`src/rtl/funct_pkg.sv`:
```
// funct_pkg: shared constants for the R-type funct decoder.
//   - funct field encodings (instruction bits [5:0])
//   - 4-bit ALU control codes (zero-extended by the stage to ALU_W)
//   - is_md_or_hilo(): functs that must wait for the MULT/DIV unit
package funct_pkg;

    // funct encodings
    localparam logic [5:0] F_SLL     = 6'b000000;
    localparam logic [5:0] F_SRL     = 6'b000010;
    localparam logic [5:0] F_SRA     = 6'b000011;
    localparam logic [5:0] F_SLLV    = 6'b000100;
    localparam logic [5:0] F_SRLV    = 6'b000110;
    localparam logic [5:0] F_SRAV    = 6'b000111;
    localparam logic [5:0] F_JR      = 6'b001000;
    localparam logic [5:0] F_SYSCALL = 6'b001100;
    localparam logic [5:0] F_MFHI    = 6'b010000;
    localparam logic [5:0] F_MFLO    = 6'b010010;
    localparam logic [5:0] F_MULT    = 6'b011000;
    localparam logic [5:0] F_MULTU   = 6'b011001;
    localparam logic [5:0] F_DIV     = 6'b011010;
    localparam logic [5:0] F_DIVU    = 6'b011011;
    localparam logic [5:0] F_ADD     = 6'b100000;
    localparam logic [5:0] F_ADDU    = 6'b100001;
    localparam logic [5:0] F_SUB     = 6'b100010;
    localparam logic [5:0] F_AND     = 6'b100100;
    localparam logic [5:0] F_OR      = 6'b100101;
    localparam logic [5:0] F_XOR     = 6'b100110;
    localparam logic [5:0] F_NOR     = 6'b100111;
    localparam logic [5:0] F_SLT     = 6'b101010;
    localparam logic [5:0] F_SLTU    = 6'b101011;

    // ALU control codes
    localparam logic [3:0] ALU_NONE  = 4'b0000;
    localparam logic [3:0] ALU_SLL   = 4'b0000;
    localparam logic [3:0] ALU_SRL   = 4'b0100;
    localparam logic [3:0] ALU_SRA   = 4'b1000;
    localparam logic [3:0] ALU_ADD   = 4'b1010;
    localparam logic [3:0] ALU_SUB   = 4'b0110;
    localparam logic [3:0] ALU_AND   = 4'b1110;
    localparam logic [3:0] ALU_OR    = 4'b0001;
    localparam logic [3:0] ALU_NOR   = 4'b0101;
    localparam logic [3:0] ALU_SLT   = 4'b1101;
    localparam logic [3:0] ALU_SLTU  = 4'b0011;
    localparam logic [3:0] ALU_XOR   = 4'b1001;

    // HI/LO readers and MULT/DIV starters: these stall while the unit is busy
    function automatic logic is_md_or_hilo(input logic [5:0] f);
        case (f)
            F_MFHI, F_MFLO, F_MULT, F_MULTU, F_DIV, F_DIVU: return 1'b1;
            default:                                        return 1'b0;
        endcase
    endfunction

endpackage

```
`src/rtl/funct_lut.sv`:
```
// funct_lut: purely combinational funct -> decoded fields.
// Ports:
//   funct      in  6   instruction bits [5:0]
//   alu        out 4   ALU control code (not yet widened)
//   is_jr      out 1   JR
//   is_syscall out 1   SYSCALL
//   is_shamt   out 1   SLL/SRL/SRA (shift by shamt)
//   is_illegal out 1   unrecognised funct
//   is_md      out 1   MULT/MULTU/DIV/DIVU (starts the MULT/DIV unit)
// Build option: FUNCT_EXT_OPS_EN adds SLLV/SRLV/SRAV/XOR; otherwise they are illegal.
module funct_lut
    import funct_pkg::*;
(
    input  logic [5:0] funct,
    output logic [3:0] alu,
    output logic       is_jr,
    output logic       is_syscall,
    output logic       is_shamt,
    output logic       is_illegal,
    output logic       is_md
);

    // Decode table; anything not listed falls to the illegal default
    always_comb begin
        alu        = ALU_NONE;
        is_jr      = 1'b0;
        is_syscall = 1'b0;
        is_shamt   = 1'b0;
        is_illegal = 1'b0;
        is_md      = 1'b0;
        case (funct)
            F_SLL:          begin alu = ALU_SLL; is_shamt = 1'b1; end
            F_SRL:          begin alu = ALU_SRL; is_shamt = 1'b1; end
            F_SRA:          begin alu = ALU_SRA; is_shamt = 1'b1; end
            F_ADD, F_ADDU:  alu = ALU_ADD;
            F_SUB:          alu = ALU_SUB;
            F_AND:          alu = ALU_AND;
            F_OR:           alu = ALU_OR;
            F_NOR:          alu = ALU_NOR;
            F_SLT:          alu = ALU_SLT;
            F_SLTU:         alu = ALU_SLTU;
            F_JR:           is_jr = 1'b1;
            F_SYSCALL:      is_syscall = 1'b1;
            F_MFHI, F_MFLO: alu = ALU_NONE;
            F_MULT, F_MULTU, F_DIV, F_DIVU: is_md = 1'b1;
`ifdef FUNCT_EXT_OPS_EN
            F_SLLV:         alu = ALU_SLL;
            F_SRLV:         alu = ALU_SRL;
            F_SRAV:         alu = ALU_SRA;
            F_XOR:          alu = ALU_XOR;
`else
            F_SLLV, F_SRLV, F_SRAV, F_XOR: is_illegal = 1'b1;
`endif
            default:        is_illegal = 1'b1;
        endcase
    end

endmodule

```
`src/rtl/funct_decode_stage.sv`:
```
// funct_decode_stage: registered, handshaked R-type funct decoder between the
// ID latch and EX, plus the busy counter that sequences the MULT/DIV unit.
// Parameters: ALU_W (>=4, codes zero-extended), MD_LATENCY (>=1 busy cycles).
// Ports:
//   clk, rst       clock (rising) and synchronous active-high reset
//   in_valid/in_ready/funct      upstream handshake and funct[5:0]
//   out_valid/out_ready          downstream handshake
//   alu, is_jr, is_syscall, is_shamt, is_illegal   registered decoded fields
//   md_start       one-cycle pulse alongside out_valid of an accepted MULT/DIV
//   md_busy        busy counter is nonzero
// Build option: FUNCT_EXT_OPS_EN (see funct_lut) enables SLLV/SRLV/SRAV/XOR.
module funct_decode_stage
    import funct_pkg::*;
#(
    parameter int ALU_W      = 4,
    parameter int MD_LATENCY = 32
) (
    input  logic             clk,
    input  logic             rst,
    input  logic             in_valid,
    output logic             in_ready,
    input  logic [5:0]       funct,
    output logic             out_valid,
    input  logic             out_ready,
    output logic [ALU_W-1:0] alu,
    output logic             is_jr,
    output logic             is_syscall,
    output logic             is_shamt,
    output logic             is_illegal,
    output logic             md_start,
    output logic             md_busy
);

    localparam int CNT_W = $clog2(MD_LATENCY + 1);

    logic [3:0]       lut_alu_s;
    logic             lut_is_jr_s;
    logic             lut_is_syscall_s;
    logic             lut_is_shamt_s;
    logic             lut_is_illegal_s;
    logic             lut_is_md_s;

    logic             out_valid_r;
    logic [ALU_W-1:0] alu_r;
    logic             is_jr_r;
    logic             is_syscall_r;
    logic             is_shamt_r;
    logic             is_illegal_r;
    logic             md_start_r;
    logic [CNT_W-1:0] md_cnt_r;

    logic             md_busy_s;
    logic             hazard_s;
    logic             accept_s;
    logic             transfer_s;

    funct_lut u_lut (
        .funct      (funct),
        .alu        (lut_alu_s),
        .is_jr      (lut_is_jr_s),
        .is_syscall (lut_is_syscall_s),
        .is_shamt   (lut_is_shamt_s),
        .is_illegal (lut_is_illegal_s),
        .is_md      (lut_is_md_s)
    );

    // The hazard looks only at funct, so in_ready never depends on in_valid
    assign md_busy_s  = (md_cnt_r != {CNT_W{1'b0}});
    assign hazard_s   = md_busy_s && is_md_or_hilo(funct);
    assign in_ready   = (!out_valid_r || out_ready) && !hazard_s;
    assign accept_s   = in_valid && in_ready;
    assign transfer_s = out_valid_r && out_ready;

    // Output register, handshake state and MULT/DIV busy counter
    always_ff @(posedge clk) begin
        if (rst) begin
            out_valid_r  <= 1'b0;
            alu_r        <= {ALU_W{1'b0}};
            is_jr_r      <= 1'b0;
            is_syscall_r <= 1'b0;
            is_shamt_r   <= 1'b0;
            is_illegal_r <= 1'b0;
            md_start_r   <= 1'b0;
            md_cnt_r     <= {CNT_W{1'b0}};
        end else begin
            if (accept_s) begin
                out_valid_r  <= 1'b1;
                alu_r        <= ALU_W'(lut_alu_s);
                is_jr_r      <= lut_is_jr_s;
                is_syscall_r <= lut_is_syscall_s;
                is_shamt_r   <= lut_is_shamt_s;
                is_illegal_r <= lut_is_illegal_s;
            end else if (transfer_s) begin
                // Fields keep their last value; only validity drops
                out_valid_r  <= 1'b0;
            end else begin
                out_valid_r  <= out_valid_r;
            end

            // An MD op can only be accepted when the counter is already 0,
            // so the load never collides with a count in progress
            if (accept_s && lut_is_md_s) begin
                md_cnt_r   <= CNT_W'(MD_LATENCY);
                md_start_r <= 1'b1;
            end else if (md_busy_s) begin
                md_cnt_r   <= md_cnt_r - CNT_W'(1'b1);
                md_start_r <= 1'b0;
            end else begin
                md_cnt_r   <= md_cnt_r;
                md_start_r <= 1'b0;
            end
        end
    end

    assign out_valid  = out_valid_r;
    assign alu        = alu_r;
    assign is_jr      = is_jr_r;
    assign is_syscall = is_syscall_r;
    assign is_shamt   = is_shamt_r;
    assign is_illegal = is_illegal_r;
    assign md_start   = md_start_r;
    assign md_busy    = md_busy_s;

endmodule

```
`config.mk`:
```
export PLATFORM = asap7
export DESIGN_NAME = funct_decode_stage
export DESIGN_NICKNAME = d
export VERILOG_FILES = /design/src/rtl/funct_pkg.sv /design/src/rtl/funct_lut.sv /design/src/rtl/funct_decode_stage.sv
export SDC_FILE = /design/constraint.sdc
export NUM_CORES = 1
export LEC_CHECK = 0
export ABC_CLOCK_PERIOD_IN_PS = 610
export BUFFER_PORTS_ARGS = -buffer_cell BUFx2_ASAP7_75t_R
export CAP_MARGIN = 20
export CELL_PAD_IN_SITES_DETAIL_PLACEMENT = 1
export CELL_PAD_IN_SITES_GLOBAL_PLACEMENT = 1
export CORE_ASPECT_RATIO = 0.9
export CORE_MARGIN = 1
export CORE_UTILIZATION = 47
export CORNER = TC
export CTS_BUF_LIST = BUFx4_ASAP7_75t_R
export DETAILED_ROUTE_END_ITERATION = 10
export PLACE_DENSITY_LB_ADDON = 0.1
export SETUP_SLACK_MARGIN = 40.0
export SLEW_MARGIN = 20
export SYNTH_ARGS = -nofsm -noshare
export SYNTH_HDL_FRONTEND = slang
export SYNTH_SLANG_ARGS = --single-unit
```
`constraint.sdc`:
```
# times in ps, capacitances in fF
create_clock -name clk -period 610 [get_ports clk]
set_input_delay 183 -clock clk [delete_from_list [all_inputs] [get_ports clk]]
set_output_delay 183 -clock clk [all_outputs]
set_load 2 [all_outputs]
```
==> results.json, run 1 <==
{
  "status": "finished, final reports clean",
  "num-nets-final": 144,
  "power_mw": 0.103,
  "wl_m3_um": 142,
  "diodes": 0,
  "crit_top_cell": "BUFx2",
  "clock_latency_ps": 51,
  "power.leakage_nw": 13.6,
  "htreeDepth": 1,
  "gp_congestion": 0.489,
  "grt_use_m2": 0.146,
  "cap_violations": 0,
  "synth_cell_types": 28,
  "r2r_slack_ps": 333,
  "num-fill-cells": 226,
  "vias_per_cell": 6.26,
  "rsz0062_at_grt": "false",
  "grt_max_degree": 12,
  "finClkSkew_ps": 1.74,
  "seq_area_sq_um": 4.67,
  "power_density_mw_per_mm2": 6240,
  "globalRoutem4Util": 0.0204,
  "synth-seq-cells": 16,
  "startpoint_type": "input port",
  "synth_comb_area_leader": "compound AO/OA/AOI/OAI gates",
  "hold_path_class": "reg -> reg",
  "async_flop_share": 0,
  "fin_ws_ps": 113,
  "post-route-util": 0.562,
  "gr-total-overflow": 0,
  "synthXorXnorAreaFrac": 0.0226,
  "place_inst": 167,
  "ys_seq_area_frac": 0.329,
  "cp_num_buf_inv": 2,
  "drive_gt1_frac": 0.398,
  "cts_buffer_depth": 2,
  "busiest_layer": "M2",
  "synthSimpleGateAreaFrac": 0.267,
  "multi_input_area_sq_um": 8.05,
  "synth_fp_nets": 126,
  "postSynthAreaPerCell_sq_um": 0.122,
  "vdd_ir_drop_max_mv": 2.76,
  "drv_slew": 0,
  "post-place-ws_ps": 115,
  "synth_cells": 116,
  "dr_total_vias": 1070,
  "drcViolationCount": 0,
  "final.period_utilization": 0.815,
  "cts_root_buf": "BUFx4",
  "place_hpwl_um": 220,
  "cp_max_fo": 11,
  "route.layer.m2.wl_um": 118,
  "ant_nets": 0,
  "grt_util_m3": 0.146,
  "final.setup.tns_ps": 0,
  "coreArea_sq_um": 29.4,
  "crit_type": "in -> out",
  "end_kind": "primary output",
  "crit_family": "compound AO/OA/AOI/OAI gates",
  "row_count": 19,
  "path_clk_slew_ps": 21,
  "cp_data_arrival_time_ps": 314,
  "ioPinCount": 22,
  "worstMarginPinSlew_ps": 73.1,
  "critPathRequiredTime_ps": 427,
  "ys_warn_count": 1,
  "worstPathCellList": "BUFx2 > NOR2x1 > OA211x2 > AOI21x1 > BUFx2",
  "synth_fa_ha_area_frac": 0.00925,
  "cp_slowest_cell": "OA211x2",
  "start_util": 0.483,
  "cpPeakStageDelay_ps": 44,
  "setup_violations": 0,
  "dieHeight_um": 7.21,
  "synth_compound_area_frac": 0.268,
  "io_buffers": 21,
  "die_w_um": 7.79,
  "design.die.area_sq_um": 56.2,
  "syn_area_sq_um": 14.2,
  "wirelength_um": 287,
  "cts_tree": "built",
  "postCtsResizedCells": 0,
  "finalHoldViolCount": 0,
  "routedWlPerCell_um": 1.68,
  "final_cell_count_no_fill": 171,
  "fmax_mhz": 2010,
  "wl_m4_um": 18,
  "cts.sinks": 16,
  "drt_iter0_drc": 43,
  "dr.pass1.iters": 3,
  "cts-hold-fix-buffers": 0,
  "grt_first_pass_wirelength_um": 485,
  "finalCriticalPeriod_ps": 497,
  "cts_setup_buffers": 0,
  "ys.flop_type": "DFFHQNx1",
  "grt_pass1_vias": 1083,
  "slew_headroom": 0.772,
  "cts_made_buffers": 3,
  "track_usage": 0.0695,
  "syn2layout_area_growth_pct": 16.3
}
layout by cell type, fill, tap and decap left out, types with 4 or more instances in the layout:
cell	Yosys	layout
AND3x1	4	4
AO21x1	5	5
AOI21x1	5	5
BUFx2	5	21
DFFHQNx1	16	16
INVx1	18	18
NOR2x1	10	10
OA211x2	6	6
OA21x2	10	10
OR4x1	8	8
worst reg2reg max path: stages, from the launching register on:
cell	delay, ps
DFFHQNx1	74
AND4x2	38
NAND3x2	31
AO21x1	52
OA21x2	44
AND3x2	30
where the power goes:
group	leakage [nW]	switching [mW]	total [mW]	internal (mW)
Clock	0.409	0.0107	0.0201	0.00933
Combinational	9.59	0.0197	0.0401	0.0204
Sequential	3.56	0.00477	0.0428	0.0381
Total	13.6	0.0352	0.103	0.0678
sequential cells by signal, indices dropped and copies added (netlist names):
name,cells
is_jr,1
is_illegal,1
out_valid,1
md_start,1
md_cnt_r,6
is_syscall,1
is_shamt,1
alu,4
final cells by class:
type	instances	share of cell area
Clock buffer	3	0.0186
Clock inverter	1	0.00353
Inverter	18	0.0477
Multi-Input combinational cell	74	0.488
Sequential cell	16	0.283
Tap cell	38	0.0671
Timing Repair Buffer	21	0.0928
worst paths after layout:
path / startpoint / cells after the start / endpoint
setup / recovery: funct[5] / 5 / in_ready
hold / removal: alu[3] / 2 / alu[3]
setup reg to reg: md_cnt_r[0] / 5 / md_cnt_r[0]
hold reg to reg: alu[3] / 2 / alu[3]
cell usage after synthesis, drive strengths merged, types with 3 or more instances:
master   n  area, sq um
AND2     3        0.321
AO32     3        0.350
AND3     5        0.452
INV     18        0.787
OR3      3        0.262
OA21    10         1.02
AND4     4        0.423
OR4      8        0.816
NAND2    3        0.262
DFFHQN  16         4.67
AO21     5        0.437
AOI21    5        0.583
OA211    6        0.700
BUF      8        0.685
NOR2    10        0.875
kinds of logic (layout without fill, tap and decap cells):
kind of cell    after synthesis  after routing
simple gates                 38             38
xor+xnor                      2              2
flops                        16             16
fa+ha+maj                     1              1
compound gates               33             33
buf+inv                      26             43
per-stage QoR:
| step | instance area (sq um) | hold WS (ps) |
|---|---|---|
| 2_1_floorplan | 14.2 | 67.8 |
| 3_3_place_gp | 16.1 | 67.2 |
| 3_5_place_dp | 16.1 | 67.8 |
| 4_1_cts | 16.5 | 68.4 |
| 5_1_grt | 16.5 | 70.2 |
| 6_report | 16.5 | 68.1 |
routing by layer:
layer  part of all wire  vias up
M7                    0        -
M5                0.031        0
M3                 0.49       42
M2                 0.41      580
M6                    0        0
M1                    -      436
M4                0.063       12
Note: power is estimated with default switching activity, not from simulation.
==> run 2: changes to the inputs <==
--- a/config.mk
+++ b/config.mk
@@ -5,14 +5,15 @@
 export SDC_FILE = /design/constraint.sdc
 export NUM_CORES = 1
 export LEC_CHECK = 0
-export ABC_CLOCK_PERIOD_IN_PS = 610
+export ABC_AREA = 1
+export ABC_CLOCK_PERIOD_IN_PS = 403
 export BUFFER_PORTS_ARGS = -buffer_cell BUFx2_ASAP7_75t_R
 export CAP_MARGIN = 20
 export CELL_PAD_IN_SITES_DETAIL_PLACEMENT = 1
 export CELL_PAD_IN_SITES_GLOBAL_PLACEMENT = 1
 export CORE_ASPECT_RATIO = 0.9
 export CORE_MARGIN = 1
-export CORE_UTILIZATION = 47
+export CORE_UTILIZATION = 40
 export CORNER = TC
 export CTS_BUF_LIST = BUFx4_ASAP7_75t_R
 export DETAILED_ROUTE_END_ITERATION = 10
==> constraint.sdc (replaced) <==
# times in ps, capacitances in fF
create_clock -name clk -period 403 [get_ports clk]
set_input_delay 120.9 -clock clk [delete_from_list [all_inputs] [get_ports clk]]
set_output_delay 120.9 -clock clk [all_outputs]
set_load 2 [all_outputs]
==> results.json, run 2 <==
{
  "status": "finished, final reports clean",
  "route.layer.m2.wl_um": 126,
  "crit_top_cell": "AOI21x1",
  "wirelength_um": 278,
  "cts_buffer_depth": 2,
  "num-fill-cells": 308,
  "track_usage": 0.0517,
  "gp_congestion": 0.466,
  "synth_fp_nets": 146,
  "postSynthAreaPerCell_sq_um": 0.120,
  "grt_max_degree": 10,
  "cp_num_buf_inv": 2,
  "crit_family": "buffers and inverters",
  "gr-total-overflow": 0,
  "worstPathCellList": "BUFx2 > NOR2x2 > NAND2x2 > AOI21x1 > AOI21x1 > BUFx3",
  "finClkSkew_ps": 2.63,
  "coreArea_sq_um": 39.8,
  "clock_latency_ps": 50,
  "cp_num_cells": 6,
  "synth-seq-cells": 16,
  "slew_headroom": 0.565,
  "design.die.area_sq_um": 70.3,
  "vias_per_cell": 5.29,
  "final.period_utilization": 0.883,
  "dr_total_vias": 1132,
  "drv_slew": 0,
  "ioPinCount": 22,
  "drt_iter0_drc": 4,
  "yosys-top-cells-count": "36 x NOR2x1, 19 x INVx1, 18 x NAND2x1",
  "ys_seq_area_frac": 0.286,
  "grt_pass1_vias": 1102,
  "async_flop_share": 0,
  "r2r_slack_ps": 107,
  "rr_endpoint": "md_start",
  "fmax_mhz": 2810,
  "die_w_um": 8.73,
  "cts.sinks": 16,
  "cts_tree": "built",
  "ys.flop_type": "DFFHQNx1",
  "finalHoldViolCount": 0,
  "routedWlPerCell_um": 1.30,
  "row_count": 22,
  "ys_warn_count": 1,
  "end_kind": "primary output",
  "startpoint": "funct[2]",
  "setup_violations": 0,
  "dieHeight_um": 8.06,
  "place_hpwl_um": 231,
  "worstMarginPinSlew_ps": 139,
  "rsz0062_at_grt": "false",
  "cp_data_arrival_time_ps": 235,
  "cp_max_fo": 4,
  "mostFrequentLayoutCell": "NOR2x1",
  "cp-endpoint": "in_ready",
  "cap_violations": 0,
  "synth_cells": 136,
  "finalCriticalPeriod_ps": 356,
  "cp_slowest_cell": "BUFx2",
  "synth.most_common_cell": "NOR2x1",
  "cpPeakStageDelay_ps": 25,
  "power.leakage_nw": 15.8,
  "critPathRequiredTime_ps": 282,
  "syn2layout_area_growth_pct": 25.4,
  "wl_m4_um": 15,
  "power_density_mw_per_mm2": 9150,
  "final.setup.tns_ps": 0,
  "synth_top_area_cell": "DFFHQNx1",
  "io_buffers": 21,
  "highest_layer": "M5",
  "htreeDepth": 1,
  "grt_first_pass_wirelength_um": 471,
  "drive_gt1_frac": 0.318,
  "regMostFlops": "md_cnt_r",
  "cts_made_buffers": 3,
  "ant_nets": 0,
  "cts-hold-fix-buffers": 0,
  "syn_area_sq_um": 16.3,
  "cts_root_buf": "BUFx4",
  "dr.pass1.iters": 2,
  "timing.rr.start": "md_cnt_r[3]",
  "wl_m3_um": 127,
  "ys_top_cells_by_area": "DFFHQNx1 29%, NOR2x1 19%, NAND2x1 9.7%, OAI21x1 7.2%, NAND3x1 5.9%",
  "power_mw": 0.187,
  "hold_path_class": "reg -> reg",
  "largest_reg_flops": 6,
  "diodes": 0,
  "start_util": 0.410,
  "num-nets-final": 182,
  "yosysTopAreaCellShare": 0.286,
  "layout_common_cells": "36 x NOR2x1, 19 x BUFx2, 17 x INVx1, 17 x NAND2x1, 16 x DFFHQNx1",
  "crit_type": "in -> out",
  "path_clk_slew_ps": 18,
  "drcViolationCount": 0,
  "vdd_ir_drop_max_mv": 3.22,
  "startpoint_type": "input port",
  "reg2regPathDepth": 7,
  "synth_cell_types": 23
}
==> run 2: cell types whose count changed after synthesis, moves of 4 or more <==
cell,previous run,this run
OA21x2,10,3
OR4x1,8,0
NAND2x1,3,18
NAND2x2,0,4
OA211x2,6,0
OAI21x1,1,10
NAND3x1,0,6
BUFx2,5,1
NOR2x1,10,36
==> run 2: layer usage <==
layer,vias to the layer above,track usage
M1,490,-
M4,9,0.0163
M7,-,0
M6,0,0
M3,27,0.0937
M5,0,0.0217
M2,606,0.122
==> run 2: through the flow <==
step / util / worst slack [ps] / instance area [sq um] / hold WS, ps / std cells
floorplan: - / 81.3 / 16.3 / 73.1 / 136
finish: 0.514 / 47.0 / 20.4 / 67.9 / 214
global placement: 0.479 / 18.7 / 19.0 / 66.8 / 200
detailed placement: 0.479 / 16.5 / 19.0 / 68.3 / 200
CTS: 0.495 / 40.3 / 19.7 / 68.8 / 206
global route: 0.514 / 39.8 / 20.4 / 71.9 / 214
==> run 2: area by class of cell <==
| type | instances | area, sq um | share of cell area |
|---|---|---|---|
| Multi-Input combinational cell | 98 | 10.7 | 0.521 |
| Sequential cell | 16 | 4.67 | 0.228 |
| Timing Repair Buffer | 32 | 2.52 | 0.123 |
| Tap cell | 44 | 1.28 | 0.0628 |
| Inverter | 21 | 1.01 | 0.0492 |
| Clock buffer | 3 | 0.306 | 0.0150 |
==> run 2: report_power, final <==
group          switching, mW  leakage, nW  total (mW)  internal [mW]
logic                 0.0489         11.9      0.0964         0.0475
registers            0.00561         3.59      0.0636         0.0579
clock network         0.0137        0.358      0.0272         0.0135
==> run 2: worst min-delay path by stage <==
stage                           from  slack [ps]  cells after the start    endpoint
final                     is_illegal          68                      3  is_illegal
after global routing           is_jr          72                      3       is_jr
after CTS                 is_illegal          69                      3  is_illegal
after detailed placement      alu[1]          68                      3      alu[1]
after global placement    is_illegal          67                      3  is_illegal
after floorplan           is_illegal          73                      3  is_illegal
==> run 2: worst min-delay path, delay by kind of cell, from the launching register on <==
family,cells,cell delay [ps]
flops,1,49
compound gates,1,13
simple gates,1,8
buf+inv,1,12
==> run 2: cell families after synthesis <==
| family | count (synthesis) | synth area share |
|---|---|---|
| simple gates | 73 | 0.465 |
| compound gates | 23 | 0.165 |
| buf+inv | 22 | 0.0635 |
| flops | 16 | 0.286 |
| xor+xnor | 2 | 0.0197 |
==> run 2: what timing repair did <==
action                                 in CTS  in global routing
setup buffers                               3                  8
endpoints found under the hold margin       0                  0
pin swaps                                   2                  4
setup endpoints to repair                   1                  1
gates resized for setup                     1                  5
